**config.mk**
```make
export PLATFORM = asap7
export DESIGN_NAME = cfg_reg_bank
export DESIGN_NICKNAME = d
export VERILOG_FILES = /design/src/rtl/cfg_reg_pkg.sv /design/src/rtl/cfg_rd_pipe.sv /design/src/rtl/cfg_reg_bank.sv
export SDC_FILE = /design/constraint.sdc
export NUM_CORES = 1
export LEC_CHECK = 0
export ABC_CLOCK_PERIOD_IN_PS = 260
export BUFFER_PORTS_ARGS = -buffer_cell BUFx4_ASAP7_75t_R
export CORE_MARGIN = 1
export CORE_UTILIZATION = 30
export CORNER = TC
export DETAILED_ROUTE_END_ITERATION = 16
export HOLD_SLACK_MARGIN = 6.0
export PLACE_DENSITY = 0.59
export SKIP_LAST_GASP = 1
export SLEW_MARGIN = 5
export SYNTH_ARGS = -nofsm -noshare
export SYNTH_HDL_FRONTEND = slang
export SYNTH_SLANG_ARGS = --single-unit
```
**constraint.sdc**
```tcl
# times in ps, capacitances in fF
create_clock -name CLK -period 260 [get_ports CLK]
set_input_delay 0 -clock CLK [delete_from_list [all_inputs] [get_ports CLK]]
set_output_delay 0 -clock CLK [all_outputs]
set_load 2 [all_outputs]
```
**src/rtl/cfg_reg_pkg.sv**
```systemverilog
// Shared types and constants for the configuration register bank.
// Holds the reset-value function, COMMIT location helpers and the access-type enum.
package cfg_reg_pkg;

    localparam int unsigned COMMIT_BIT = 0;

    typedef enum logic [1:0] {
        IDLE,
        WRITE,
        READ,
        ERR
    } acc_type_e;

    function automatic int unsigned commit_addr(input int unsigned depth);
        return depth - 1;
    endfunction

    // Result is wider than any legal word; callers truncate to BUS_WIDTH, which also
    // drops the upper PRESCALE bits that do not fit in word 2.
    function automatic logic [63:0] reset_word(input int unsigned addr,
                                               input int unsigned par_en,
                                               input int unsigned par_type,
                                               input int unsigned prescale,
                                               input int unsigned div_ratio);
        logic [63:0] w;
        w = '0;
        case (addr)
            2: w = (64'(prescale) << 2) | (64'(par_type & 1) << 1) | 64'(par_en & 1);
            3: w = 64'(div_ratio);
            default: w = '0;
        endcase
        return w;
    endfunction

endpackage

```
**src/rtl/cfg_rd_pipe.sv**
```systemverilog
// Read-return pipeline: RD_LATENCY stages of data/valid/err with asynchronous clear.
// The output data stage only loads on a valid beat so RdData holds between reads.
module cfg_rd_pipe #(
    parameter int unsigned BUS_WIDTH  = 8,
    parameter int unsigned RD_LATENCY = 1
) (
    input  logic                 CLK,
    input  logic                 RST,
    input  logic                 in_valid,
    input  logic                 in_err,
    input  logic [BUS_WIDTH-1:0] in_data,
    output logic                 out_valid,
    output logic                 out_err,
    output logic [BUS_WIDTH-1:0] out_data
);

    logic [RD_LATENCY-1:0][BUS_WIDTH-1:0] data_q;
    logic [RD_LATENCY-1:0]                valid_q;
    logic [RD_LATENCY-1:0]                err_q;

    always_ff @(posedge CLK or negedge RST) begin
        if (!RST) begin
            data_q  <= '0;
            valid_q <= '0;
            err_q   <= '0;
        end else begin
            valid_q[0] <= in_valid;
            err_q[0]   <= in_err;
            if (in_valid) begin
                data_q[0] <= in_data;
            end
            for (int i = 1; i < RD_LATENCY; i++) begin
                valid_q[i] <= valid_q[i-1];
                err_q[i]   <= err_q[i-1];
                if (valid_q[i-1]) begin
                    data_q[i] <= data_q[i-1];
                end
            end
        end
    end

    assign out_valid = valid_q[RD_LATENCY-1];
    assign out_err   = err_q[RD_LATENCY-1];
    assign out_data  = data_q[RD_LATENCY-1];

endmodule

```
**src/rtl/cfg_reg_bank.sv**
```systemverilog
// Parametrised configuration register bank with exported words and update strobes.
// Define CFG_REG_SHADOW_EN to drive REG_EXPORT from shadow copies loaded by the COMMIT word.
module cfg_reg_bank
    import cfg_reg_pkg::*;
#(
    parameter int unsigned BUS_WIDTH  = 8,
    parameter int unsigned DEPTH      = 16,
    parameter int unsigned ADDR_WIDTH = 4,
    parameter int unsigned NUM_EXPORT = 4,
    parameter int unsigned RD_LATENCY = 1,
    parameter int unsigned PAR_EN     = 1,
    parameter int unsigned PAR_TYPE   = 0,
    parameter int unsigned PRESCALE   = 32,
    parameter int unsigned DIV_RATIO  = 32
) (
    input  logic                             CLK,
    input  logic                             RST,
    input  logic                             WrEn,
    input  logic                             RdEn,
    input  logic [ADDR_WIDTH-1:0]            Address,
    input  logic [BUS_WIDTH-1:0]             WrData,
    output logic [BUS_WIDTH-1:0]             RdData,
    output logic                             RdData_Valid,
    output logic                             Err,
    output logic [NUM_EXPORT*BUS_WIDTH-1:0]  REG_EXPORT,
    output logic [NUM_EXPORT-1:0]            REG_UPDATED
);

    localparam int unsigned COMMIT_ADDR = commit_addr(DEPTH);

    logic [BUS_WIDTH-1:0] regs_q [DEPTH];
    logic [BUS_WIDTH-1:0] exp_word [NUM_EXPORT];
    logic [BUS_WIDTH-1:0] prev_q [NUM_EXPORT];
    logic [NUM_EXPORT-1:0] upd_q;
    logic [BUS_WIDTH-1:0] rd_word;
    logic                 in_range;
    logic                 wr_ok;
    logic                 err_fast_q;
    logic                 pipe_valid;
    logic                 pipe_err;
    acc_type_e            acc;

    assign in_range = {1'b0, Address} < (ADDR_WIDTH + 1)'(DEPTH);

    always_comb begin
        unique case ({WrEn, RdEn})
            2'b10:   acc = WRITE;
            2'b01:   acc = READ;
            2'b11:   acc = ERR;
            default: acc = IDLE;
        endcase
    end

    assign wr_ok = (acc == WRITE) && in_range;

    always_comb begin
        rd_word = '0;
        for (int i = 0; i < DEPTH; i++) begin
            if (in_range && Address == ADDR_WIDTH'(i)) begin
                rd_word = regs_q[i];
            end
        end
    end

    always_ff @(posedge CLK or negedge RST) begin
        if (!RST) begin
            for (int i = 0; i < DEPTH; i++) begin
                regs_q[i] <= BUS_WIDTH'(reset_word(i, PAR_EN, PAR_TYPE, PRESCALE, DIV_RATIO));
            end
        end else begin
`ifdef CFG_REG_SHADOW_EN
            // COMMIT self-clears one cycle after it was set; a fresh write below wins.
            if (regs_q[COMMIT_ADDR][COMMIT_BIT]) begin
                regs_q[COMMIT_ADDR][COMMIT_BIT] <= 1'b0;
            end
`endif
            for (int i = 0; i < DEPTH; i++) begin
                if (wr_ok && Address == ADDR_WIDTH'(i)) begin
                    regs_q[i] <= WrData;
                end
            end
        end
    end

`ifdef CFG_REG_SHADOW_EN
    logic [BUS_WIDTH-1:0] shadow_q [NUM_EXPORT];

    always_ff @(posedge CLK or negedge RST) begin
        if (!RST) begin
            for (int k = 0; k < NUM_EXPORT; k++) begin
                shadow_q[k] <= BUS_WIDTH'(reset_word(k, PAR_EN, PAR_TYPE, PRESCALE, DIV_RATIO));
            end
        end else if (regs_q[COMMIT_ADDR][COMMIT_BIT]) begin
            for (int k = 0; k < NUM_EXPORT; k++) begin
                shadow_q[k] <= regs_q[k];
            end
        end
    end

    always_comb begin
        for (int k = 0; k < NUM_EXPORT; k++) begin
            exp_word[k] = shadow_q[k];
        end
    end
`else
    always_comb begin
        for (int k = 0; k < NUM_EXPORT; k++) begin
            exp_word[k] = regs_q[k];
        end
    end
`endif

    // prev_q lags the export by one edge, so a change shows up as a one-cycle pulse.
    always_ff @(posedge CLK or negedge RST) begin
        if (!RST) begin
            for (int k = 0; k < NUM_EXPORT; k++) begin
                prev_q[k] <= BUS_WIDTH'(reset_word(k, PAR_EN, PAR_TYPE, PRESCALE, DIV_RATIO));
            end
            upd_q <= '0;
        end else begin
            for (int k = 0; k < NUM_EXPORT; k++) begin
                prev_q[k] <= exp_word[k];
                upd_q[k]  <= (exp_word[k] != prev_q[k]);
            end
        end
    end

    // Collisions and dropped writes report after one cycle; bad reads ride the pipe.
    always_ff @(posedge CLK or negedge RST) begin
        if (!RST) begin
            err_fast_q <= 1'b0;
        end else begin
            err_fast_q <= (acc == ERR) || ((acc == WRITE) && !in_range);
        end
    end

    cfg_rd_pipe #(
        .BUS_WIDTH  (BUS_WIDTH),
        .RD_LATENCY (RD_LATENCY)
    ) u_rd_pipe (
        .CLK       (CLK),
        .RST       (RST),
        .in_valid  (acc == READ),
        .in_err    ((acc == READ) && !in_range),
        .in_data   (rd_word),
        .out_valid (pipe_valid),
        .out_err   (pipe_err),
        .out_data  (RdData)
    );

    assign RdData_Valid = pipe_valid;
    assign Err          = err_fast_q | pipe_err;
    assign REG_UPDATED  = upd_q;

    for (genvar k = 0; k < NUM_EXPORT; k++) begin : g_export
        assign REG_EXPORT[k*BUS_WIDTH +: BUS_WIDTH] = exp_word[k];
    end

endmodule
```
### After elaboration in Yosys (flattened, before gate mapping)

Cells that the tools add are included.

* equality and inequality tests: 25
* muxes and demuxes: 17
* reductions and logical operators: 17

Operator list (number)
* $mux W8: 16
* $eq A4 B4 Y1 const B: 8
* $ne A8 B8 Y1: 4
* $eq A4 B3 Y1 const B: 4
* $logic_and A1 B1 Y1: 16
* $eq A2 B2 Y1 const B: 4
* $eq A4 B2 Y1 const B: 2
* $pmux W2 S3: 1
* $eq A2 B1 Y1 const B: 2
* $eq A4 B1 Y1 const B: 1
* $logic_not A4 Y1: 1

* register bits after elaboration: 174
* bits of input ports: 16
* word-level logic and storage cells: 83

### Logic depth before layout (Yosys ltp)

Gate-level depths: netlist of run 1.

* depth after elaboration: 17
* mapped depth: 8

### By module

A second synthesis of run 1 with hierarchy kept.

* cells, all modules: 833
* area total of the unflattened synthesis: 129.631 µm²

By module, submodules not included
* cfg_reg_bank: times used 1, cells each 792, area each 123.259 µm², sequential area each 62.548 µm²
* cfg_rd_pipe: times used 1, cells each 41, area each 6.371 µm², sequential area each 3.791 µm²

### Least setup slack after synthesis of run 1

OpenSTA, ideal clock, no wires.

* path type: flip-flop to flip-flop
* start: register regs_q, in the netlist REG_EXPORT[1]
* end: register u_rd_pipe.data_q, in the netlist u_rd_pipe.out_data[1]
* setup time: 28.5 ps
* data arrival time: 218.1 ps
* slack: 13.4 ps
* cell stages (with the launch flop): 7
* path buffers: 0
* clock period less this slack: 246.6 ps
* path through: DFFASRHQNx1 > OR3x1 > AO21x1 > OA21x2 > OA211x2 > OA221x2 > AOI22x1

* longest elaborated chain between the ends: 16

Ends and longest elaborated chain
* start, declared: RTL line cfg_reg_bank.sv:31 `logic [BUS_WIDTH-1:0] regs_q [DEPTH];`
* start signal, assigned by index: RTL line cfg_reg_bank.sv:68 `regs_q[i] <= BUS_WIDTH'(reset_word(i, PAR_EN, PAR_TYPE, PRESCALE, DIV_RATIO));`
* start signal, assigned by index: RTL line cfg_reg_bank.sv:79 `regs_q[i] <= WrData;`
* $mux W8 (16 in a row): RTL line cfg_reg_bank.sv:59 `if (in_range && Address == ADDR_WIDTH'(i)) begin`
* end signal, assigned by index: RTL line cfg_rd_pipe.sv:36 `data_q[i] <= data_q[i-1];`
* end, declared: RTL line cfg_rd_pipe.sv:17 `logic [RD_LATENCY-1:0][BUS_WIDTH-1:0] data_q;`

No other way between the ends.
A chain may end at the register's enable or synchronous reset.

### Final worst setup path of run 1

* start: register regs_q, in the netlist REG_EXPORT[2]
* end: register u_rd_pipe.data_q, in the netlist u_rd_pipe.out_data[2]

The elaborated chain is that of the path after synthesis.

==> impl.org, run 1 <==
** Outcome
- The flow ran to the end, and the final reports show no timing, DRC or antenna violations.

** Synthesis
- Largest cells by area after synthesis :: DFFASRHQNx1_ASAP7_75t_R, OA21x2_ASAP7_75t_R, NAND2x1_ASAP7_75t_R
- Synth top area share :: 0.506
- Area leader, netlist :: DFFASRHQNx1_ASAP7_75t_R
- For this run, the number of Yosys warnings is 1.
- Unique masters post-synth :: 38
- FFs w/ async S/R, synth :: 1.00
- Synthesis produced 848 cells.
- Mean instance size in the synthesized netlist :: 0.154 um^2
- Counting flops and latches in the post-synthesis netlist gives 174.
- Of the synthesized area, sequential elements account for 0.506.
- Primary flip-flop cell chosen by synthesis mapping :: DFFASRHQNx1_ASAP7_75t_R
- Post-synthesis instance area :: 130 um^2

** GRT
- First-pass GRT wire length :: 4480 um
- Largest net degree at the start of global routing :: 63
- M3 Track Usage GR :: 0.127
- In the global route stage, overall resource usage came out at 0.0687.
- The number of global-route vias before repair came to around 7700.
- Global routing M4 resource utilization :: 0.0190
- For this run, global-route usage on M2 was measured as 0.176.
- Total overflow reported by the global router :: 0
- The global routing stage identified its most utilized layer as M2.

** Clock tree
- The H-tree was split into 4 levels.
- The tree is rooted in a BUFx4_ASAP7_75t_R.
- TritonCTS built the clock tree.
- Once the clock tree was built, the setup fixing pass inserted 0 buffers.
- For this design, the CTS-stage hold fixing added 39 buffers.
- Clock sink count :: 174
- Later-pin clock latency in the skew report :: 90 ps
- Buffers inserted during clock tree synthesis total 17.
- The number of gates resized after CTS was 0.
- Maximum clock insertion buffer count :: 2
- Clock slew at the register clock pins of the worst setup and hold paths :: 19 ps

** Power and ir drop
- The internal portion of the total power is 0.00165 W.
- Dividing total power by cell area gives a power density of ~15000 mW/mm^2.
- Combinational share of power :: 0.282
- The share of total power dissipated in the clock network is 0.269.
- Max VDD drop :: approximately 4000 uV
- Sw Pwr :: 0.000716 W
- In this run the static leakage power is 112 nW.
- The share of total power dissipated in sequential elements is 0.449.
- Switching share of power :: 0.303

** Min path
- Worst hold path class :: input port to flop
- The worst hold path was traced through 4 stages.
- The worst hold path terminates at regs_q[65].
- The startpoint identified for the worst hold timing path is WrData[1].

** Route
- Dividing the detail-routed via count by the number of cells gives 6.90.
- For this block, the initial DRC count from the detailed router was 224.
- Post-detailed-route wirelength per cell :: 2.32 um
- Total routed wirelength :: between 2000 and 3000 um
- Number of vias after detailed routing :: 8779
- The count of nets left with antenna violations once routing finished came out at 0.
- After detailed routing, the number of remaining DRC violations is 0.
- Before antenna repair, the detailed router went through 4 iterations.

** Place
- RD Place Congestion :: 0.595
- Port Buffer Count :: 61
- In this run, placement finished with an instance count of 1198.
- Summed over all nets, the half-perimeter wirelength after detailed placement is 2030 um.

** STA
- Transition time at the pin with the least slew margin :: between 150 and 200 ps
- Fin crit share :: 0.953
- Maximum clock rate :: 4030 MHz
- The number of pins exceeding their max-slew limit in the final report was 0.
- Final Skew :: approximately 7.2 ps
- The final-report hold violation count came to 0.
- Setup total negative slack on the finished layout was measured at 0 ps.
- Measured against its own limit, the worst slew margin works out to 0.458.
- Post-layout minimum cycle time :: around 250 ps
- Setup repair after global routing missed its margin :: false
- Final setup fails :: 0

** Layout
- Summing all multi-input logic gate instances after layout gives 53.9 um^2.
- Counting the fill cells in the layout gives 2012.
- Most frequent cells in the layout :: DFFASRHQNx1_ASAP7_75t_R, TIEHIx1_ASAP7_75t_R, OA21x2_ASAP7_75t_R
- Compared with the post-synthesis result, the final layout area differs by 18.5%.
- Final Non-Filler Cells :: ~1300
- Area occupied by registers :: 66.0 um^2
- Fraction of final layout cells with drive strength greater than 1 :: 0.354
- Antenna Cells :: 0
- Final net count :: 1124

** Critical path
- Along the worst path, the maximum fanout reaches 2.
- The worst setup path is of the flop to flop kind.
- Startpoint kind of the worst setup timing path :: flop
- Critical Path RT :: 326 ps
- The worst register-to-register path has a setup slack of 12 ps.
- At the worst endpoint, the arrival time is 314 ps.
- Worst r2r src :: REG_EXPORT[2]
- Among all stages on the critical path, the largest delay is contributed by DFFASRHQNx1_ASAP7_75t_R.
- STA classifies the critical path endpoint as a flop.
- Delay contributed by the slowest stage of the critical path :: 69 ps
- Series of cell instances along the critical path :: OR3x1 -> AO21x1 -> OA21x2 -> OA211x2 -> OA221x2 -> AOI22x1
- Register-to-Register Path Depth :: 6
- The endpoint identified for the worst register-to-register timing path is u_rd_pipe.out_data[2].

** Flow run
- The tool flagged a number of max-cap violations equal to 0.

** Floorplanning
- The total area inside the core boundary comes to about 430 um^2.
- Placement row count :: 76
- The die is 22.9 um wide.
- The die covers 522 um^2.
- Vert. Die Dim :: 22.9 um
- In this run the count of I/O pins placed on the die edge is 62.
- For this configuration, the core starts out at a cell density of 0.306.
## critical path: cells and delay by family, from the launching register on
family	cells	cell delay (ps)
compound gates	5	122
flops	1	69
simple gates	1	34
## area by class of cell
| class | count | area share |
|---|---|---|
| Clock inverter | 11 | 0.00669 |
| Clock buffer | 21 | 0.0245 |
| Multi-Input combinational cell | 522 | 0.349 |
| Sequential cell | 174 | 0.427 |
| Timing Repair Buffer | 161 | 0.0989 |
| Tap cell | 152 | 0.0287 |
| Inverter | 58 | 0.0167 |
| Tie cell | 174 | 0.0492 |
## registers in the layout, indices dropped and copies added, names as in the netlist
register,flops
u_rd_pipe.out_valid,1
regs_q,96
prev_q,32
REG_UPDATED,4
err_fast_q,1
u_rd_pipe.out_data,8
REG_EXPORT,32
## power groups by stage
stage	registers [W]	logic [W]	clock network (W)
2_1_floorplan	0.00107	0.000500	0
3_3_place_gp	0.00108	0.000651	0
3_5_place_dp	0.00108	0.000655	0
4_1_cts	0.00106	0.000670	0.000645
5_1_grt	0.00107	0.000701	0.000670
6_report	0.00106	0.000667	0.000635
## cells in the mapped netlist, types with 6 or more instances
master and n:
OR3x1_ASAP7_75t_R 39, BUFx2_ASAP7_75t_R 62, OA21x2_ASAP7_75t_R 107, NOR2x1_ASAP7_75t_R 39, INVx1_ASAP7_75t_R 55, XNOR2x2_ASAP7_75t_R 32, OA211x2_ASAP7_75t_R 16, AO21x1_ASAP7_75t_R 74
NAND2x1_ASAP7_75t_R 100, OR2x2_ASAP7_75t_R 8, AND4x1_ASAP7_75t_R 10, AND2x2_ASAP7_75t_R 16, AOI21x1_ASAP7_75t_R 17, OR4x1_ASAP7_75t_R 7, OAI21x1_ASAP7_75t_R 8, BUFx3_ASAP7_75t_R 17
DFFASRHQNx1_ASAP7_75t_R 174, NAND2x2_ASAP7_75t_R 6, AND3x1_ASAP7_75t_R 7, BUFx6f_ASAP7_75t_R 11
## layer usage
layer | wire (um) | part of all wire | vias to the layer above
M6 | 0 | 0 | 0
M4 | 242 | 0.082 | 57
M7 | 0 | 0 | -
M1 | - | - | 3149
M5 | 54 | 0.018 | 0
M3 | 1370 | 0.47 | 470
M2 | 1280 | 0.43 | 5103
## worst max path at each step
stage	slack (ps)	endpoint	start
3_5_place_dp	2	u_rd_pipe.out_data[4]	Address[0]
3_3_place_gp	7	u_rd_pipe.out_data[4]	Address[0]
5_1_grt	7	u_rd_pipe.out_data[2]	REG_EXPORT[2]
4_1_cts	12	u_rd_pipe.out_data[2]	REG_EXPORT[2]
2_1_floorplan	13	u_rd_pipe.out_data[1]	REG_EXPORT[1]
6_report	12	u_rd_pipe.out_data[2]	REG_EXPORT[2]
## metrics by stage
step,hold WS [ps],util,worst slack (ps),power (W),instance area (um^2)
2_1_floorplan,-26.7,-,13.4,0.00157,138
3_3_place_gp,0.376,0.344,6.65,0.00173,147
3_5_place_dp,0.133,0.344,2.31,0.00173,147
4_1_cts,6.49,0.362,12.4,0.00238,154
5_1_grt,7.09,0.362,7.36,0.00244,155
6_report,9.53,0.362,12.1,0.00236,155
## cell families after synthesis
kind of cell / Yosys count / share of synthesized area
AND/OR/NAND/NOR: 238 / 0.166
flip-flops: 174 / 0.506
AO/OA/AOI/OAI: 252 / 0.208
buffers and inverters: 151 / 0.0808
other: 1 / 0.000335
XOR/XNOR: 32 / 0.0393
No activity file was read; power rests on OpenSTA's default activity.
==> run 2: changes to the inputs <==
--- a/config.mk
+++ b/config.mk
@@ -7,7 +7,7 @@
 export LEC_CHECK = 0
 export ABC_CLOCK_PERIOD_IN_PS = 260
 export BUFFER_PORTS_ARGS = -buffer_cell BUFx4_ASAP7_75t_R
-export CORE_MARGIN = 1
+export CORE_MARGIN = 1.2
 export CORE_UTILIZATION = 30
 export CORNER = TC
 export DETAILED_ROUTE_END_ITERATION = 16
==> run 2 against run 1 <==
  * Sequential share of layout area decreased by 0.27 points
  * Cell count increased by 0.24%
  * Critical path depth unchanged
  * Clock skew decreased by 1.4 ps
  * Hold slack got worse by 0.25 ps
  * Non-clock buffer count increased by 3
  * Critical endpoint is now u_rd_pipe.out_data[3]
==> impl.org, run 2 (synthesis gave the netlist of run 1 again) <==
** Floorplanning
- Chip width :: 23.3 um
- Vert. Die Dim :: 23.3 um
- Total die area :: about 540 um^2
- Placement row count :: 76
- The region available for standard cell placement spans 427 um^2.
- The initial utilization of the core area, before any placement, comes to 0.306.
- In this run the count of I/O pins placed on the die edge is 62.

** Clock tree
- After clock tree synthesis, the clock-pin slew on the worst setup and hold paths is 19 ps.
- For the worst-skew pair, the clock arrives at the later sink with an insertion delay of 89 ps.
- The clock drives 174 sinks.
- Maximum clock insertion buffer count :: 2
- Gates resized during post-CTS repair numbered 0.
- TritonCTS built the clock tree.
- CTS H-tree lvls :: 4
- For this design, the CTS-stage hold fixing added 36 buffers.
- Counting the buffers created by CTS gives 17.
- Buffers added to address setup during post-CTS repair amount to 0.
- The tree is rooted in a BUFx4_ASAP7_75t_R.

** Route
- The count of nets left with antenna violations once routing finished came out at 0.
- Iter 0 DRT Violations :: 223
- Routed via count divided by cell count :: 6.93
- For this block, the via count after detailed routing is 8838.
- M2 Routed Length :: 1320 um
- M3 Routed Length :: 1390 um
- Wire segments on M4 add up to roughly 260 um in the final route.
- Signal routing reaches up to M5.
- After detailed routing, the number of remaining DRC violations is 0.
- The first detailed-routing pass ran for 4 iterations.
- The final layout contains routed wiring with a total length of 3020 um.
- Post-detailed-route wirelength per cell :: 2.37 um

** Layout
- Area of the multi-input gates :: 53.9 um^2
- The finished cells cover 156 um^2.
- Largest register by flop count :: regs_q
- Area occupied by registers :: 66.0 um^2
- The net count of the finished layout is 1127.
- Antenna Cells :: 0
- Fraction of final layout cells with drive strength greater than 1 :: 0.356
- Count of filler cells inserted in the layout :: 2069
- The register with the most flip-flops in the layout has 96 of them.
- Layout Area Growth over Synthesis :: 19.3%
- Most frequent cells in the layout :: DFFASRHQNx1_ASAP7_75t_R, TIEHIx1_ASAP7_75t_R, OA21x2_ASAP7_75t_R

** STA
- Timing would allow up to 4090 MHz.
- Max-Slew Margin vs Limit :: 0.196
- Adding up every negative setup slack in the final design gives 0 ps.
- The number of pins exceeding their max-slew limit in the final report came to 0.
- Transition time at the pin with the least slew margin :: 257 ps
- Setup repair after global routing missed its margin :: false
- Setup violations remaining at the end of the flow were counted as 0.
- Fin. Hold Viols :: 0
- Final worst hold slack :: 9.28 ps
- Post-layout minimum cycle time :: 244 ps
- Of the available clock period, the critical path in the final layout requires 0.939.
- The clock arrives with 5.88 ps of skew.

** Min path
- The worst hold path begins at WrData[6].
- Worst hold path class :: input port to flop
- Cell depth of the worst hold path :: 4
- The worst hold path terminates at REG_EXPORT[30].

** Critical path
- Worst r2r src :: REG_EXPORT[3]
- Cell with the largest stage delay on the worst path :: DFFASRHQNx1_ASAP7_75t_R
- Traced cell by cell, the critical path runs through OR3x1 -> AO21x1 -> OA21x2 -> OA211x2 -> OA221x2 -> AOI22x1.
- Worst-path maximum fanout :: 2
- STA classifies the critical path startpoint as a flop.
- Nature of the critical path endpoint :: flop
- Critical path data arrival time :: 310 ps
- Reg2reg end :: u_rd_pipe.out_data[3]
- Worst reg-to-reg setup slack :: about 16 ps
- Register-to-Register Path Depth :: 6
- The largest single stage delay on the critical path is 66 ps.
- Critical Path RT :: 326 ps
- Worst Setup Path Type :: flop to flop

** GRT
- The first global-routing pass estimated 4570 um of wire.
- The number of global-route vias before repair was between 7000 and 8000.
- Largest net degree at the start of global routing :: 53
- Global-route usage over all layers :: 0.0686
- Global routing finished with a remaining overflow of 0.

** Power and ir drop
- In this run the power density over the cells is 15200 mW/mm^2.
- Static leakage power :: 113 nW
- Across the VDD grid, the largest voltage drop is 4690 uV.

** Place
- The count of buffers added on input and output ports is between 60 and 70.
- After legalization and detailed placement, the total HPWL measured around 2100 um.
- Summing all placed instances gives a cell area of about 150 um^2.
- RD Place Congestion :: between 0.5 and 0.6

** Flow run
- Across the run, the number of max-cap violations was 0.

** Outcome
- The flow ran to the end, and the final reports show no timing, DRC or antenna violations.
==> run 2: where the power goes <==
group | internal [W] | switching [W]
logic | 0.000388 | 0.000285
registers | 0.000943 | 0.000119
clock network | 0.000303 | 0.000334
total | 0.00163 | 0.000738
==> run 2: final cells by class <==
cell class / count / area share
Clock buffer: 18 / 0.0221
Clock inverter: 14 / 0.0127
Inverter: 58 / 0.0166
Multi-Input combinational cell: 522 / 0.347
Sequential cell: 174 / 0.424
Tap cell: 152 / 0.0285
Tie cell: 174 / 0.0489
Timing Repair Buffer: 164 / 0.101
==> run 2: layer usage <==
layer	up-vias	track usage
M1	3155	-
M2	5150	0.175
M3	482	0.127
M4	51	0.0208
M5	0	0.0142
M6	0	0
M7	-	0
==> run 2: how the worst max path moves through the flow <==
stage,startpoint,endpoint,depth (start not counted),slack [ps]
5_1_grt,REG_EXPORT[3],u_rd_pipe.out_data[3],6,13
4_1_cts,REG_EXPORT[3],u_rd_pipe.out_data[3],6,16
6_report,REG_EXPORT[3],u_rd_pipe.out_data[3],6,16
3_3_place_gp,Address[0],u_rd_pipe.out_data[2],8,17
2_1_floorplan,REG_EXPORT[1],u_rd_pipe.out_data[1],6,13
3_5_place_dp,Address[0],u_rd_pipe.out_data[2],8,17
==> run 2: stage by stage <==
stage               std cells  power [W]  setup slack [ps]  utilization
floorplan                1021    0.00157              13.4            -
global placement         1206    0.00174              16.6        0.346
detailed placement       1206    0.00174              17.1        0.346
CTS                      1274    0.00238              16.4        0.364
global route             1276    0.00245              12.8        0.365
finish                   1276    0.00237              15.8        0.365
==> run 2: worst max-delay path, delay by kind of cell (launching register included) <==
family             cells  cell delay (ps)
DFF                    1               66
and+or+nand+nor        1               33
AOI/OAI and AO/OA      5              122
==> run 3: changes to the inputs <==
--- a/config.mk
+++ b/config.mk
@@ -10,6 +10,7 @@
 export CORE_MARGIN = 1.2
 export CORE_UTILIZATION = 30
 export CORNER = TC
+export CTS_BUF_LIST = BUFx8_ASAP7_75t_R BUFx16f_ASAP7_75t_R
 export DETAILED_ROUTE_END_ITERATION = 16
 export HOLD_SLACK_MARGIN = 6.0
 export PLACE_DENSITY = 0.59
==> run 3 against run 2 <==
  * Clock power up 31%
  * Largest power group unchanged
  * Non-clock buffer count shrank 6
  * Combinational power is essentially flat
  * Global-route usage increased by 0.068 points
  * Sequential share of layout area is 0.40 points lower
  * Design area rose by 0.95%
  * Critical path type unchanged
  * Largest cell class unchanged
  * Cell count is 0.47% lower
==> impl.org, run 3 (synthesis gave the netlist of run 1 again) <==
** Route
- M3 Routed Length :: 1390 um
- The detailed router put a total of 1320 um of wire on M2.
- After detailed routing, the average wire length per cell comes to 2.40 um.
- The highest metal layer carrying signal wires in the routed design is M5.
- Wires add up to approximately 3100 um.
- M4 routed wirelength :: around 280 um
- Residual antenna-violating net count after detailed routing :: 0
- Number of remaining DRC errors :: 0
- Routed via count divided by cell count :: 6.99
- Number of vias after detailed routing :: roughly 9000
- The detailed router finished its first iteration with 200 violations.
- Before antenna repair, the detailed router went through 4 iterations.

** Layout
- In the final design database the tool counted between 1000 and 1500 nets.
- Fraction of final layout cells with drive strength greater than 1 :: 0.352
- Area occupied by registers :: about 66 um^2
- Area of the multi-input gates :: 53.9 um^2
- Number of flip-flops under the largest register name :: 96
- Count of filler cells inserted in the layout :: 2055
- Largest register by flop count :: regs_q
- Layout Area Growth over Synthesis :: 20.4%
- Antenna Cells :: 0
- In the layout the commonest cells are DFFASRHQNx1_ASAP7_75t_R, TIEHIx1_ASAP7_75t_R, OA21x2_ASAP7_75t_R.

** STA
- Setup total negative slack on the finished layout was measured at 0 ps.
- Max-Slew Margin vs Limit :: 0.274
- Maximum clock rate :: 4080 MHz
- At the pin with the least slew margin, the transition time is about 230 ps.
- Final Skew :: a little over 6 ps
- Setup repair after global routing left no endpoint under its margin.
- Setup violations remaining at the end of the flow were counted as 0.
- The final-report hold violation count is 0.
- Final worst hold slack :: about 18 ps
- In the finished design, the share of the clock period the worst path needs comes to 0.943.
- Number of max-slew violations in the final report :: 0
- For the finished layout, the period the worst path requires is 245 ps.

** Clock tree
- For the worst-skew pair, the clock arrives at the later sink with an insertion delay of 80 ps.
- In this run the number of H-tree levels came out at 4.
- Count of hold-fix buffers inserted at cts :: 32
- Root buffer cell :: BUFx8_ASAP7_75t_R
- TritonCTS built the clock tree.
- Clock sink count :: 174
- Maximum clock insertion buffer count :: 2
- Clock tree synthesis inserted a total of 17 buffers.
- Setup bufs post-CTS :: 0
- Clock slew at the register clock pins of the worst setup and hold paths :: 14 ps
- After clock tree synthesis, the repair step resized 0 gates.

** Critical path
- Broken down by cell family, the worst path's largest delay share belongs to compound AO/OA/AOI/OAI gates.
- CP bufs+invs :: 0
- Critical path data arrival time :: 302 ps
- Of all nets on the critical path, the largest fanout is 2.
- Worst Setup Path Type :: flop to flop
- The critical path goes through OR3x1 -> AO21x1 -> OA21x2 -> OA211x2 -> OA221x2 -> AOI22x1.
- Critical Path RT :: 317 ps
- The worst setup path is launched from a flop.
- Cell with the largest stage delay on the worst path :: DFFASRHQNx1_ASAP7_75t_R
- On the worst path, the slowest cell contributes a delay of 65 ps.
- Nature of the critical path endpoint :: flop

** Floorplanning
- Initial core utilization :: 0.306
- The floorplan step defined a core boundary enclosing 427 um^2.
- The die covers 541 um^2.
- In this run the count of I/O pins placed on the die edge is between 60 and 70.
- Placement row count :: 76
- From bottom edge to top edge, the die measures 23.3 um.
- Measured along the x axis, the die boundary spans 23.3 um.

** Min path
- Worst hold path class :: input port to flop

** GRT
- Vias in the first global route :: 7708
- Entering global routing, the biggest net connects 49 pins.
- Across every metal layer, demand over resource in global routing totals 0.0693.
- The total overflow left after global routing is 0.
- The first global-routing pass estimated roughly 4600 um of wire.

** Place
- Detailed placement ended at an HPWL of 2110 um.
- Routability-driven placement finished with a final weighted congestion of 0.563.
- Port Buffer Count :: 61

** Power and ir drop
- Power spread over the standard cell area amounts to 16300 mW/mm^2.
- Max VDD drop :: 5590 uV
- Static leakage power :: roughly 120 nW

** Outcome
- The flow ran to the end, and the final reports show no timing, DRC or antenna violations.

** Flow run
- Across the run, the number of max-cap violations was 0.
[run 3: cell types whose count changed in the layout (fill, tap and decap cells not counted)]
| cell | change |
|---|---|
| BUFx10_ASAP7_75t_R | -16 |
| BUFx2_ASAP7_75t_R | -7 |
| BUFx8_ASAP7_75t_R | +1 |
| INVx1_ASAP7_75t_R | +1 |
| BUFx16f_ASAP7_75t_R | +16 |
| BUFx4_ASAP7_75t_R | -1 |
[run 3: cell type report]
| cell class | count | area share |
|---|---|---|
| Clock buffer | 17 | 0.0338 |
| Clock inverter | 15 | 0.0129 |
| Inverter | 58 | 0.0164 |
| Multi-Input combinational cell | 522 | 0.343 |
| Sequential cell | 174 | 0.420 |
| Tap cell | 152 | 0.0282 |
| Tie cell | 174 | 0.0484 |
| Timing Repair Buffer | 158 | 0.0971 |
[run 3: power by group]
group | total [W] | switching (W) | internal (W)
Clock | 0.000832 | 0.000367 | 0.000465
Sequential | 0.00107 | 0.000119 | 0.000946
Combinational | 0.000670 | 0.000284 | 0.000386
Total | 0.00257 | 0.000771 | 0.00180
[run 3: worst paths after layout]
path / slack [ps] / cells after the start / from / to
min in group asynchronous: 21 / 6 / RST / u_rd_pipe.out_data[5]
max in group asynchronous: 107 / 6 / RST / prev_q[8]
setup reg to reg: 15 / 6 / REG_EXPORT[3] / u_rd_pipe.out_data[3]
hold reg to reg: 61 / 1 / u_rd_pipe.out_data[1] / u_rd_pipe.out_data[1]
hold / removal: 18 / 6 / Address[3] / REG_EXPORT[2]
setup / recovery: 15 / 6 / REG_EXPORT[3] / u_rd_pipe.out_data[3]
[run 3: through the flow]
step	util	instance area, um^2	instances	setup slack [ps]	power (W)
final	0.368	157	1270	14.8	0.00257
after global routing	0.368	157	1270	12.6	0.00265
after CTS	0.368	157	1270	17.0	0.00258
after detailed placement	0.346	147	1206	17.1	0.00174
after global placement	0.346	147	1206	16.6	0.00174
after floorplan	-	138	1021	13.4	0.00157
[run 3: worst register-to-register path, stage by stage (launching register included)]
cell and delay [ps]:
DFFASRHQNx1_ASAP7_75t_R 65, OR3x1_ASAP7_75t_R 33, AO21x1_ASAP7_75t_R 20, OA21x2_ASAP7_75t_R 17, OA211x2_ASAP7_75t_R 38, OA221x2_ASAP7_75t_R 34
AOI22x1_ASAP7_75t_R 15
[run 3: routing by layer]
layer	up-vias	global-route usage
M1	3143	-
M2	5156	0.177
M3	521	0.127
M4	61	0.0199
M5	0	0.0173
M6	0	0
M7	-	0
